[config.mk]
export PLATFORM = ihp-sg13g2
export DESIGN_NAME = rep_sequencer_wb
export DESIGN_NICKNAME = d
export VERILOG_FILES = /design/src/rtl/rep_wb_pkg.sv /design/src/rtl/rep_term_detect.sv /design/src/rtl/rep_sequencer_wb.sv
export SDC_FILE = /design/constraint.sdc
export NUM_CORES = 1
export LEC_CHECK = 0
export BUFFER_PORTS_ARGS = -buffer_cell sg13g2_buf_2
export CAP_MARGIN = 0
export CORE_MARGIN = 20
export CORE_UTILIZATION = 40
export DETAILED_ROUTE_END_ITERATION = 16
export PLACE_DENSITY_LB_ADDON = 0.12
export REMOVE_ABC_BUFFERS = 1
export SLEW_MARGIN = 0
export SYNTH_ARGS = -nofsm -noshare
export SYNTH_HDL_FRONTEND = slang
export SYNTH_SLANG_ARGS = --single-unit
[constraint.sdc]
create_clock -name CLK -period 2.8 [get_ports CLK]
set_input_delay 0.84 -clock CLK [delete_from_list [all_inputs] [get_ports CLK]]
set_output_delay 0.84 -clock CLK [all_outputs]
set_load 0.02 [all_outputs]
[src/rtl/rep_wb_pkg.sv]
// Shared types for the writeback REP/REPE/REPNE sequencer and its term detector.
// Latency: n/a (types and constants only).
// Backpressure: n/a.
// Contents: FSM state encoding, repeat-mode codes, registered pulse bundle, default ZF position.
package rep_wb_pkg;

  typedef enum logic [1:0] {
    ST_IDLE = 2'b00,
    ST_ITER = 2'b01,
    ST_DONE = 2'b10
  } rep_state_t;

  typedef enum logic [1:0] {
    MODE_NONE  = 2'b00,
    MODE_REP   = 2'b01,
    MODE_REPE  = 2'b10,
    MODE_REPNE = 2'b11
  } rep_mode_t;

  // One-cycle front-end / count-writeback pulses, registered as a group.
  typedef struct packed {
    logic ld_count;
    logic restart;
    logic terminate;
    logic skip;
  } rep_pulse_t;

  localparam int ZF_BIT_DEF = 6;

endpackage

[src/rtl/rep_term_detect.sv]
// Decides whether a repeated string instruction stops after the current iteration.
// Latency: combinational, zero cycles.
// Backpressure: none; pure function of its inputs.
// Ports: cnt_next (count after decrement), mode (latched repeat mode), zf (flag after uop), term (stop).
module rep_term_detect
  import rep_wb_pkg::*;
#(
  parameter int CNT_W = 32
) (
  input  logic [CNT_W-1:0] cnt_next,
  input  logic [1:0]       mode,
  input  logic             zf,
  output logic             term
);

  always_comb begin
    term = (cnt_next == '0)
         | ((mode == MODE_REPE)  & ~zf)
         | ((mode == MODE_REPNE) &  zf);
  end

endmodule

[src/rtl/rep_sequencer_wb.sv]
// Writeback sequencer for REP/REPE/REPNE: holds the iteration count and issues redirect pulses.
// Latency: every pulse output is registered, one cycle after its qualifying WB event, one cycle wide.
// Backpressure: WB_STALL freezes ITER/IDLE state and count; WB_FLUSH aborts to IDLE keeping the count.
// Ports: CLK/CLR (sync active-high), WB_V/WB_STALL/WB_FLUSH, rep_mode/rep_start/iter_done/count_in/current_flags in;
//        rep_active, count_out, ld_count, rep_restart, rep_terminate, rep_skip out.
module rep_sequencer_wb
  import rep_wb_pkg::*;
#(
  parameter int CNT_W  = 32,
  parameter int ZF_BIT = ZF_BIT_DEF,
  parameter int FLAG_W = 32
) (
  input  logic              CLK,
  input  logic              CLR,
  input  logic              WB_V,
  input  logic              WB_STALL,
  input  logic              WB_FLUSH,
  input  logic [1:0]        rep_mode,
  input  logic              rep_start,
  input  logic              iter_done,
  input  logic [CNT_W-1:0]  count_in,
  input  logic [FLAG_W-1:0] current_flags,
  output logic              rep_active,
  output logic [CNT_W-1:0]  count_out,
  output logic              ld_count,
  output logic              rep_restart,
  output logic              rep_terminate,
  output logic              rep_skip
);

  rep_state_t       state_q, state_d;
  rep_mode_t        mode_q, mode_d;
  logic [CNT_W-1:0] cnt_q, cnt_d, cnt_dec;
  rep_pulse_t       pulse_q, pulse_d;
  logic             ev_start, ev_iter, zf, term;
  logic             unused_flags;

  assign zf           = current_flags[ZF_BIT];
  assign unused_flags = ^current_flags;

  assign ev_start = WB_V & rep_start & ~WB_STALL & (rep_mode != MODE_NONE);
  assign ev_iter  = WB_V & iter_done & ~WB_STALL & (state_q == ST_ITER);

  // cnt_q is never zero while in ITER, so the decrement cannot wrap.
  assign cnt_dec = cnt_q - {{(CNT_W-1){1'b0}}, 1'b1};

  rep_term_detect #(.CNT_W(CNT_W)) u_term (
    .cnt_next (cnt_dec),
    .mode     (mode_q),
    .zf       (zf),
    .term     (term)
  );

  // State register.
  always_ff @(posedge CLK) begin
    if (CLR) begin
      state_q <= ST_IDLE;
      cnt_q   <= '0;
      mode_q  <= MODE_NONE;
      pulse_q <= '0;
    end else begin
      state_q <= state_d;
      cnt_q   <= cnt_d;
      mode_q  <= mode_d;
      pulse_q <= pulse_d;
    end
  end

  // Next-state logic. Pulses default to zero so each lasts exactly one cycle.
  always_comb begin
    state_d = state_q;
    cnt_d   = cnt_q;
    mode_d  = mode_q;
    pulse_d = '0;
    if (WB_FLUSH) begin
      // Abort without touching the count: nothing architectural was written.
      state_d = ST_IDLE;
    end else begin
      case (state_q)
        ST_IDLE: begin
          if (ev_start) begin
            if (count_in == '0) begin
              pulse_d.skip      = 1'b1;
              pulse_d.terminate = 1'b1;
            end else begin
              cnt_d   = count_in;
              mode_d  = rep_mode_t'(rep_mode);
              state_d = ST_ITER;
            end
          end
        end
        ST_ITER: begin
          // A rep_start here is a protocol error and is deliberately ignored.
          if (ev_iter) begin
            cnt_d            = cnt_dec;
            pulse_d.ld_count = 1'b1;
            if (term) begin
              pulse_d.terminate = 1'b1;
              state_d           = ST_DONE;
            end else begin
              pulse_d.restart = 1'b1;
            end
          end
        end
        // DONE only stretches rep_active across the terminate pulse.
        ST_DONE: state_d = ST_IDLE;
        default: state_d = ST_IDLE;
      endcase
    end
  end

  // Outputs.
  always_comb begin
    rep_active    = (state_q == ST_ITER) | (state_q == ST_DONE);
    count_out     = cnt_q;
    ld_count      = pulse_q.ld_count;
    rep_restart   = pulse_q.restart;
    rep_terminate = pulse_q.terminate;
    rep_skip      = pulse_q.skip;
  end

endmodule

# Yosys cells after proc, flatten, opt, wreduce, memory -nomap -nowiden
# Index checks and enable logic that the tools add are counted.
# word_totals
inputBits	73
output_inout_bits	37
wordCells	62
ff_bits	40
# classes
n_mux	15
bitwise_logic	19
n_addsub	1
n_eq_ne	8
reduce_logical	12
# op_table
cell	count
$mux 32	3
$logic_not 32->1	2
$pmux 32 s2	1
$sub 32x1->32 const B	1
$mux 2	6
$and 1x1->1	8
$ne 2x2->1 const B	4
$not 1->1	8
$reduce_and 4->1	2
$reduce_or 4->1	2
$eq 2x2->1 const B	3
$reduce_and 5->1	1
$pmux 2 s2	1
$reduce_bool 2->1	2
$mux 3	1
$or 1x1->1	3
$reduce_or 3->1	1
$eq 2x1->1 const B	1
$logic_not 2->1	1
$mux 1	2
$pmux 1 s2	1
$reduce_or 2->1	1

# Depth between registers and ports, before layout
# Gate-level depths: netlist of the first run.
# logic_depth
depth_word	7
mapped_depth	9
ltp_nobuf	6

# Cells and area by module
# Synthesis of the first run repeated with hierarchy kept, for this count alone.
# hier_totals
cells_unflattened	387
hier_area_um2	5580.9
# modules_own_cells
mod	cells_each	n_inst	seq_area_each_um2	area_per_inst_um2
rep_sequencer_wb	374	1	1959.6	5365.0
rep_term_detect	13	1	0.0	215.9

# Least setup slack after synthesis of the first run
# No wires, ideal clock.
# synth_path
kind	input to register
start	input count_in[3]
end	register cnt_q[29], in the netlist count_out[29]
n_path_buf	2
arrival_time_ns	1.771
t_required_ns	2.681
setup_ns	0.119
setup_slack_ns	0.910
stages	8
cell_sequence	nor4_1 nand2_1 or4_1 a22oi_1 buf_2 buf_2 nor4_1 a21o_1
# synth_via
elab_chain_len	3
# synth_lines
element	line_no	text
start: declaration	rep_sequencer_wb.sv:21	input logic [CNT_W-1:0] count_in,
$logic_not 32->1	rep_sequencer_wb.sv:82	if (count_in == '0) begin
$ne 2x2->1 (no line)	n/a	
$reduce_and 5->1 (no line)	n/a	
end signal: assignment	rep_sequencer_wb.sv:63	cnt_q <= cnt_d;
end: declaration	rep_sequencer_wb.sv:33	logic [CNT_W-1:0] cnt_q, cnt_d, cnt_dec;
# Every way passes these cells.
# A chain may end at the register's enable or synchronous reset.

# Final worst setup path of the first run
# layout_path
start	input count_in[30]
end	register cnt_q[10], in the netlist count_out[10]
# The elaborated chain is that of the path after synthesis.

==> flow_summary.yaml, run 1 <==
cts:
  clk_latency_ns: 0.22
  numCtsBuffers: 9
  ctsHoldBuffers: 0
  clkTransAtPathRegs_ns: 0.05
  cts_resized: 0
  cts_sinks: 40
  clock_path_buffers: 2
  cts_tree: "built"
  htreeDepth: 3
  postCtsSetupBuffers: 0
  cts_root_buffer: "buf_4"
worst_setup_path:
  setup.worst_path.class: "input port to flop"
  crit_path_end_kind: "flop"
  crit_fanout: 8
  critical_path_buf_inv_count: 2
  critPathSlowestCell: "a22oi_1"
  crit_top_cell: "buf_2"
  r2r-start: "count_out[2]"
  startpoint: "count_in[30]"
  crit_family: "simple AND/OR/NAND/NOR gates"
  reg2reg_depth: 6
  cp.arrival_ns: 2.33
  required_ns: 2.88
  cp_slowest_stage_delay_ns: 0.35
  critPathCapture: "count_out[10]"
  start_kind: "input port"
  cp.depth: 8
  ff2ff_setup_slack_ns: 0.92
  worstPathCellList: "buf_2, nor4_1, nand2_1, or4_1, a22oi_1, buf_2, nor2_1, a221oi_1"
  worstReg2RegEnd: "rep_terminate"
synthesis:
  synth_top_area_cell: "dfrbpq_1"
  synth_simple_gate_area_share: 0.376
  dominantRegCellSynth: "dfrbpq_1"
  synth_comb_area_leader: "simple AND/OR/NAND/NOR gates"
  synth.avg_cell_area_sq_um: 13.4
  ys_seq_elements: 40
  syn_area_sq_um: 5590
  synthXorXnorAreaFrac: 0.00778
  synth.top_cell.area_share: 0.350
  synth.distinct_cells: 33
  yosysSeqAreaShare: 0.350
  synthTopCellsByArea: "dfrbpq_1 (35%), o21ai_1 (7.3%), nand2_1 (7.0%)"
  yosysWarnings: 1
  synth.mux.area_fraction: 0.0324
  synth_compound_area_frac: 0.148
  syn_inst: 416
layout:
  fillers: 845
  num_antenna_cells: 0
  fin_nets: 614
  drive_gt1_frac: 0.176
  final_util: 0.494
  area_delta_synth_final_pct: 18.2
sta:
  post-route-period-util: 0.802
  setup_viol: 0
  slew_violations: 0
  skew_ns: 0.00672
  finalCriticalPeriod_ns: 2.25
  drv_fanout: 0
  report.final.hold_viol_count: 0
  rsz0062_at_grt: "no"
  tightest_slew_ns: 0.422
  setup_tns_ns: 0
  max_freq_mhz: 445
  max-slew-margin-rel: 0.832
global_route:
  grt_usage: 0.0794
  antenna_found_initial: 0
  grt_pass1_wl_microns: 22500
  gr-total-overflow: 0
  grt_pass1_vias: 3338
  grt_max_degree: 9
die:
  die_h_microns: 158
  die-area_sq_um: 25000
  num_io_pins: 110
  die_w_microns: 158
  tap_cells: 0
  initial_core_util: 0.418
  core_sq_um: 13400
  rows: 30
run:
  maxCapViolCount: 0
placed_design:
  port_buffers: 78
  gp_congestion: 0.499
  hpwl_microns: 11400
route:
  ant_nets: 0
  wl_microns: 14400
  dr.pass1.iters: 4
  vias_per_cell: 6.20
  vias: 3341
  drt_iter0_drc: 281
  wire_per_inst_microns: 26.7
  drc: 0
worst_hold_path:
  min_path_type: "flop to flop"
power:
  p_leak_nw: 442
  p_per_area_nw_per_um2: 191
  p_sw_w: 0.000282
  power_switching_share: 0.223
  comb_power_share: 0.167
  ir_worst_vdd_mv: 2.01
  pwr-share-clk: 0.204
  internal-power_w: 0.000980
  seqPwrFrac: 0.629
run_status:
  status: "completed"
## cells in the mapped netlist (2+ instances only)
cell type and count:
xnor2_1 2, a21o_1 5, mux2_1 10, nor2_1 30, buf_4 2, or4_1 8, dfrbpq_1 40, nand4_1 25
or2_1 8, nor3_1 32, and2_1 6, nand3b_1 2, nor4_1 20, and4_1 3, nand2b_1 8, nand2_1 54
nor2b_1 5, nor4_2 4, a21oi_1 15, or3_1 4, inv_1 16, nand3_1 10, a22oi_1 7, buf_1 28
and3_1 3, o21ai_1 45, a221oi_1 10, buf_2 9
## through the flow
stage	std cells	worst slack [ns]	instance area (sq um)	hold WS, ns	total power [W]
global route	539	0.407	6610	0.345	0.00132
detailed placement	530	0.280	6480	0.297	0.00101
global placement	530	0.350	6480	0.298	0.00101
CTS	539	0.535	6610	0.320	0.00127
floorplan	414	0.463	5490	0.277	0.000930
finish	539	0.555	6610	0.316	0.00126
## how the worst min path moves through the flow
stage                        startpoint             to  slack (ns)  depth (start not counted)
after global routing          mode_q[1]      mode_q[1]        0.35                          2
final                     count_out[31]  count_out[31]        0.32                          2
after global placement        mode_q[1]      mode_q[1]        0.30                          2
after detailed placement  count_out[31]  count_out[31]        0.30                          2
after CTS                     mode_q[1]      mode_q[1]        0.32                          2
after floorplan               mode_q[1]      mode_q[1]        0.28                          2
## cells in the final DEF (no fill, tap or decap), drive strengths merged, types with 2 or more instances in the layout
cell type	instances
mux2	10
or3	4
nand2	54
xnor2	2
or4	8
dfrbpq	40
a22oi	7
nor2b	5
and2	6
a221oi	10
nor4	24
buf	125
tiehi	40
and3	3
inv	16
nand4	25
nand3	10
o21ai	45
or2	8
a21o	5
nor2	30
nand2b	8
nand3b	2
nor3	33
and4	3
a21oi	15
## final cells by class
cell class / instances / area (sq um) / area share
Clock buffer: 9 / 131 / 0.0198
Inverter: 16 / 87.1 / 0.0132
Multi-Input combinational cell: 318 / 3160 / 0.477
Sequential cell: 40 / 1960 / 0.296
Tie cell: 40 / 290 / 0.0439
Timing Repair Buffer: 116 / 989 / 0.150
## power by group through the flow
stage | Sequential (W) | Combinational, W | Clock [W]
2_1_floorplan | 0.000807 | 0.000124 | 0
3_3_place_gp | 0.000804 | 0.000205 | 0
3_5_place_dp | 0.000804 | 0.000207 | 0
4_1_cts | 0.000794 | 0.000208 | 0.000267
5_1_grt | 0.000794 | 0.000233 | 0.000291
6_report | 0.000794 | 0.000211 | 0.000258
## per-layer routing
metal | part of all wire | vias to the layer above | global-route usage | wire, microns
Metal1 | - | 1734 | - | -
Metal3 | 0.43 | 104 | 0.121 | 6250
Metal4 | 0.045 | 4 | 0 | 651
Metal5 | 0.0055 | - | 0 | 79
Metal2 | 0.52 | 1499 | 0.207 | 7410
## cell families after synthesis
family,Yosys count
XOR/XNOR,3
AO/OA/AOI/OAI,82
buffers and inverters,57
multiplexers,10
other,1
AND/OR/NAND/NOR,223
flip-flops,40
## worst min-delay path, cell delays in order, from the launching register on
cell      delay [ns]
dfrbpq_1        0.19
nand2_1         0.04
o21ai_1         0.05
## flip-flops by register name, summed over array words and instances (netlist names)
register / flops
mode_q: 2
ld_count: 1
rep_restart: 1
rep_terminate: 1
rep_skip: 1
state_q: 2
count_out: 32
No activity file was read; power rests on OpenSTA's default activity.
==> run 2, diff against run 1 <==
clock period = 2.3 ns   (was 2.8 ns; I/O delays follow)
==> flow_summary.yaml, run 2 (synthesis results as in run 1) <==
cts:
  clkTransAtPathRegs_ns: 0.05
  clock_path_buffers: 2
  numCtsBuffers: 9
  cts_resized: 0
  htreeDepth: 3
  clk_latency_ns: 0.23
  postCtsSetupBuffers: 0
  ctsHoldBuffers: 0
  cts_tree: "built"
  cts_sinks: 40
  cts_root_buffer: "buf_4"
placed_design:
  gp_congestion: 0.494
  port_buffers: 78
  hpwl_microns: 11500
sta:
  max_freq_mhz: 518
  tightest_slew_ns: 0.331
  slew_violations: 0
  setup_tns_ns: 0
  max-slew-margin-rel: 0.868
  drv_fanout: 0
  setup_viol: 0
  report.final.hold_viol_count: 0
  post-route-period-util: 0.839
  rsz0062_at_grt: "no"
  finalCriticalPeriod_ns: 1.93
  skew_ns: 0.00818
worst_setup_path:
  crit_top_cell: "buf_2"
  cp_slowest_stage_delay_ns: 0.24
  required_ns: 2.39
  setup.worst_path.class: "input port to flop"
  crit_fanout: 8
  crit_family: "simple AND/OR/NAND/NOR gates"
  critical_path_buf_inv_count: 4
  worstPathCellList: "buf_2, nor4_1, nand2_1, or4_1, a22oi_1, buf_8, buf_1, buf_2, nor3_1, o21ai_1"
  crit_path_end_kind: "flop"
  cp.arrival_ns: 2.02
  critPathSlowestCell: "or4_1"
  start_kind: "input port"
  ff2ff_setup_slack_ns: 0.54
route:
  ant_nets: 0
  dr.pass1.iters: 4
  drc: 0
  wire_per_inst_microns: 25.7
  vias_per_cell: 6.12
  dr.max_layer_used: "Metal4"
  vias: 3359
  wl_microns: 14100
  wl_metal4_microns: 549
  route.metal3.wl_microns: 6250
  drt_iter0_drc: 219
  routedLengthmetal2_microns: 7320
die:
  num_io_pins: 110
  die_w_microns: 158
  tap_cells: 0
  core_sq_um: 13400
  die_h_microns: 158
  rows: 30
  die-area_sq_um: 25000
  initial_core_util: 0.418
power:
  p_leak_nw: 430
  ir_worst_vdd_mv: 2.39
  p_per_area_nw_per_um2: 229
  total_power_w: 0.00154
layout:
  area_delta_synth_final_pct: 19.9
  layout_common_cells: "buf_2 (80), nand2_1 (54), o21ai_1 (45)"
  fillers: 873
  drive_gt1_frac: 0.175
  final_common_cell: "buf_2"
  largest_reg_flops: 32
  num_antenna_cells: 0
  fin_nets: 624
global_route:
  grt_max_degree: 9
  grt_pass1_wl_microns: 21800
  gr-total-overflow: 0
  grt_usage: 0.0776
  grt_pass1_vias: 3304
  antenna_found_initial: 0
run_status:
  status: "completed"
worst_hold_path:
  min_path_type: "flop to flop"
run:
  maxCapViolCount: 0
-- run 2: changes by cell type in the layout (fill, tap and decap cells not counted) --
cell | before | now
buf_1 | 35 | 44
buf_8 | 0 | 1
buf_4 | 9 | 10
buf_2 | 81 | 80
-- run 2: cell type report --
type | count | area (sq um) | area share
clock buffers | 9 | 131 | 0.0195
inverters | 16 | 87.1 | 0.0130
multi-input cells | 318 | 3160 | 0.471
flip-flops and latches | 40 | 1960 | 0.292
tie cells | 40 | 290 | 0.0433
repair buffers | 126 | 1080 | 0.161
-- run 2: where the power goes --
| group | total [W] | switching, W | internal (W) |
|---|---|---|---|
| Sequential | 0.000967 | 0.0000116 | 0.000955 |
| Clock | 0.000312 | 0.000168 | 0.000144 |
| Combinational | 0.000260 | 0.000161 | 0.0000989 |
-- run 2: worst register-to-register path: cells and delay by family (launching register included) --
kind / cells / stage delay [ns]
flops: 1 / 0.24
simple gates: 4 / 1.04
compound gates: 2 / 0.34
-- run 2: stage by stage --
stage / instance area [sq um] / std cells / setup slack (ns) / hold WS, ns / utilization
2_1_floorplan: 5490 / 414 / 0.113 / 0.277 / -
3_3_place_gp: 6580 / 540 / 0.142 / 0.297 / 0.491
3_5_place_dp: 6580 / 540 / 0.105 / 0.304 / 0.491
4_1_cts: 6710 / 549 / 0.346 / 0.318 / 0.501
5_1_grt: 6710 / 549 / 0.249 / 0.344 / 0.501
6_report: 6710 / 549 / 0.371 / 0.315 / 0.501
-- run 2: path summary, 6_finish.rpt --
kind	end	depth (start not counted)	start
worst max-delay path	count_out[24]	10	count_in[30]
worst min-delay path	count_out[31]	2	count_out[31]
worst max register to register	rep_terminate	6	count_out[19]
worst min register to register	count_out[31]	2	count_out[31]
-- run 2: per-layer routing --
layer   up-vias  track usage
Metal5        -            0
Metal3       97        0.121
Metal2     1508        0.197
Metal1     1754            -
Metal4        0      0.00130
==> run 3, diff against run 2 <==
clock period = 1.7 ns   (was 2.3 ns; I/O delays follow)
==> flow_summary.yaml, run 3 (synthesis results as in run 1) <==
worst_setup_path:
  required_ns: 1.81
  crit_path_end_kind: "flop"
  crit_top_cell: "buf_8"
  worstPathCellList: "buf_2, nor4_1, nand2_1, or4_1, a22oi_1, buf_8, buf_8, buf_8, nor3_1, o21ai_1"
  start_kind: "input port"
  crit_family: "simple AND/OR/NAND/NOR gates"
  cp.depth: 10
  cp_slowest_stage_delay_ns: 0.22
  reg2reg_depth: 7
  setup.worst_path.class: "input port to flop"
  critPathSlowestCell: "nor4_1"
  crit_fanout: 8
  cp.arrival_ns: 1.70
  critical_path_buf_inv_count: 4
layout:
  largest_reg_flops: 32
  area_delta_synth_final_pct: 31.4
  drive_gt1_frac: 0.191
  layout_common_cells: "buf_2 (89), buf_1 (88), nand2_1 (54)"
  final_common_cell: "buf_2"
  num_antenna_cells: 0
  fin_nets: 686
die:
  num_io_pins: 110
  rows: 30
  core_sq_um: 13400
  tap_cells: 0
  die_h_microns: 158
  die_w_microns: 158
  initial_core_util: 0.418
  die-area_sq_um: 25000
sta:
  rsz0062_at_grt: "no"
  max_freq_mhz: 627
  fin_hold_ws_ns: 0.312
  post-route-period-util: 0.938
  slew_violations: 0
  skew_ns: 0.0128
  setup_tns_ns: 0
  setup_viol: 0
  tightest_slew_ns: 0.318
  finalCriticalPeriod_ns: 1.59
  drv_fanout: 0
  report.final.hold_viol_count: 0
  max-slew-margin-rel: 0.873
route:
  vias_per_cell: 5.97
  vias: 3650
  wl_microns: 15300
  drt_iter0_drc: 312
  dr.max_layer_used: "Metal4"
  routedLengthmetal2_microns: 7900
  ant_nets: 0
  drc: 0
  wire_per_inst_microns: 25.0
  wl_metal4_microns: 779
  route.metal3.wl_microns: 6600
  dr.pass1.iters: 4
placed_design:
  port_buffers: 78
  hpwl_microns: 12300
  gp_congestion: 0.501
power:
  p_leak_nw: 398
  p_per_area_nw_per_um2: 294
  ir_worst_vdd_mv: 4.02
cts:
  ctsHoldBuffers: 0
  clkTransAtPathRegs_ns: 0.04
  htreeDepth: 3
  cts_root_buffer: "buf_4"
  numCtsBuffers: 9
  cts_tree: "built"
  clock_path_buffers: 2
  clk_latency_ns: 0.25
  cts_sinks: 40
global_route:
  grt_usage: 0.0825
  grt_pass1_vias: 3566
  grt_max_degree: 9
  antenna_found_initial: 0
  grt_pass1_wl_microns: 23100
  gr-total-overflow: 0
run:
  maxCapViolCount: 0
run_status:
  status: "completed"
worst_hold_path:
  holdPathStages: 2
  min_path_type: "flop to flop"
[run 3: cell count changes in the layout (fill, tap and decap cells not counted), sizes merged]
cell / change
buf: +62
[run 3: where the power goes]
part	switching [W]	internal (W)	total, W
logic	0.000240	0.000171	0.000410
registers	0.0000125	0.00129	0.00130
clock network	0.000248	0.000195	0.000443
total	0.000501	0.00166	0.00216
[run 3: timing repair]
item	CTS	global route
gates resized for setup	0	3
setup buffers	0	3
endpoints found under the setup margin	0	20
[run 3: routing by layer]
layer	global-route usage	vias up
Metal1	-	1888
Metal2	0.208	1619
Metal3	0.127	143
Metal4	0.00500	0
Metal5	0	-
[run 3: tightest hold or removal path: cells and delay by family (launching register included)]
family           cells  cell delay, ns
flip-flops           1            0.18
AO/OA/AOI/OAI        1            0.05
AND/OR/NAND/NOR      1            0.04
[run 3: worst paths after layout]
| check | startpoint | end | slack (ns) |
|---|---|---|---|
| hold reg to reg | mode_q[1] | mode_q[1] | 0.31 |
| hold / removal | mode_q[1] | mode_q[1] | 0.31 |
| setup reg to reg | count_out[21] | count_out[30] | 0.16 |
| setup / recovery | count_in[22] | count_out[30] | 0.11 |
[run 3: final cells by class]
cell class	count	area [sq um]
Fill cell	843	6040
Multi-Input combinational cell	318	3190
Sequential cell	40	1960
Timing Repair Buffer	188	1690
Tie cell	40	290
Clock buffer	9	131
Inverter	16	87.1
[run 3: through the flow]
stage / area, sq um / power [W] / utilization / setup slack, ns / std cells
6_report: 7350 / 0.00216 / 0.549 / 0.106 / 611
3_5_place_dp: 7160 / 0.00172 / 0.535 / -0.173 / 599
3_3_place_gp: 7160 / 0.00171 / 0.535 / -0.189 / 599
4_1_cts: 7290 / 0.00215 / 0.545 / 0.0690 / 608
5_1_grt: 7350 / 0.00224 / 0.549 / 0.00517 / 611
2_1_floorplan: 5490 / 0.00153 / - / -0.307 / 414
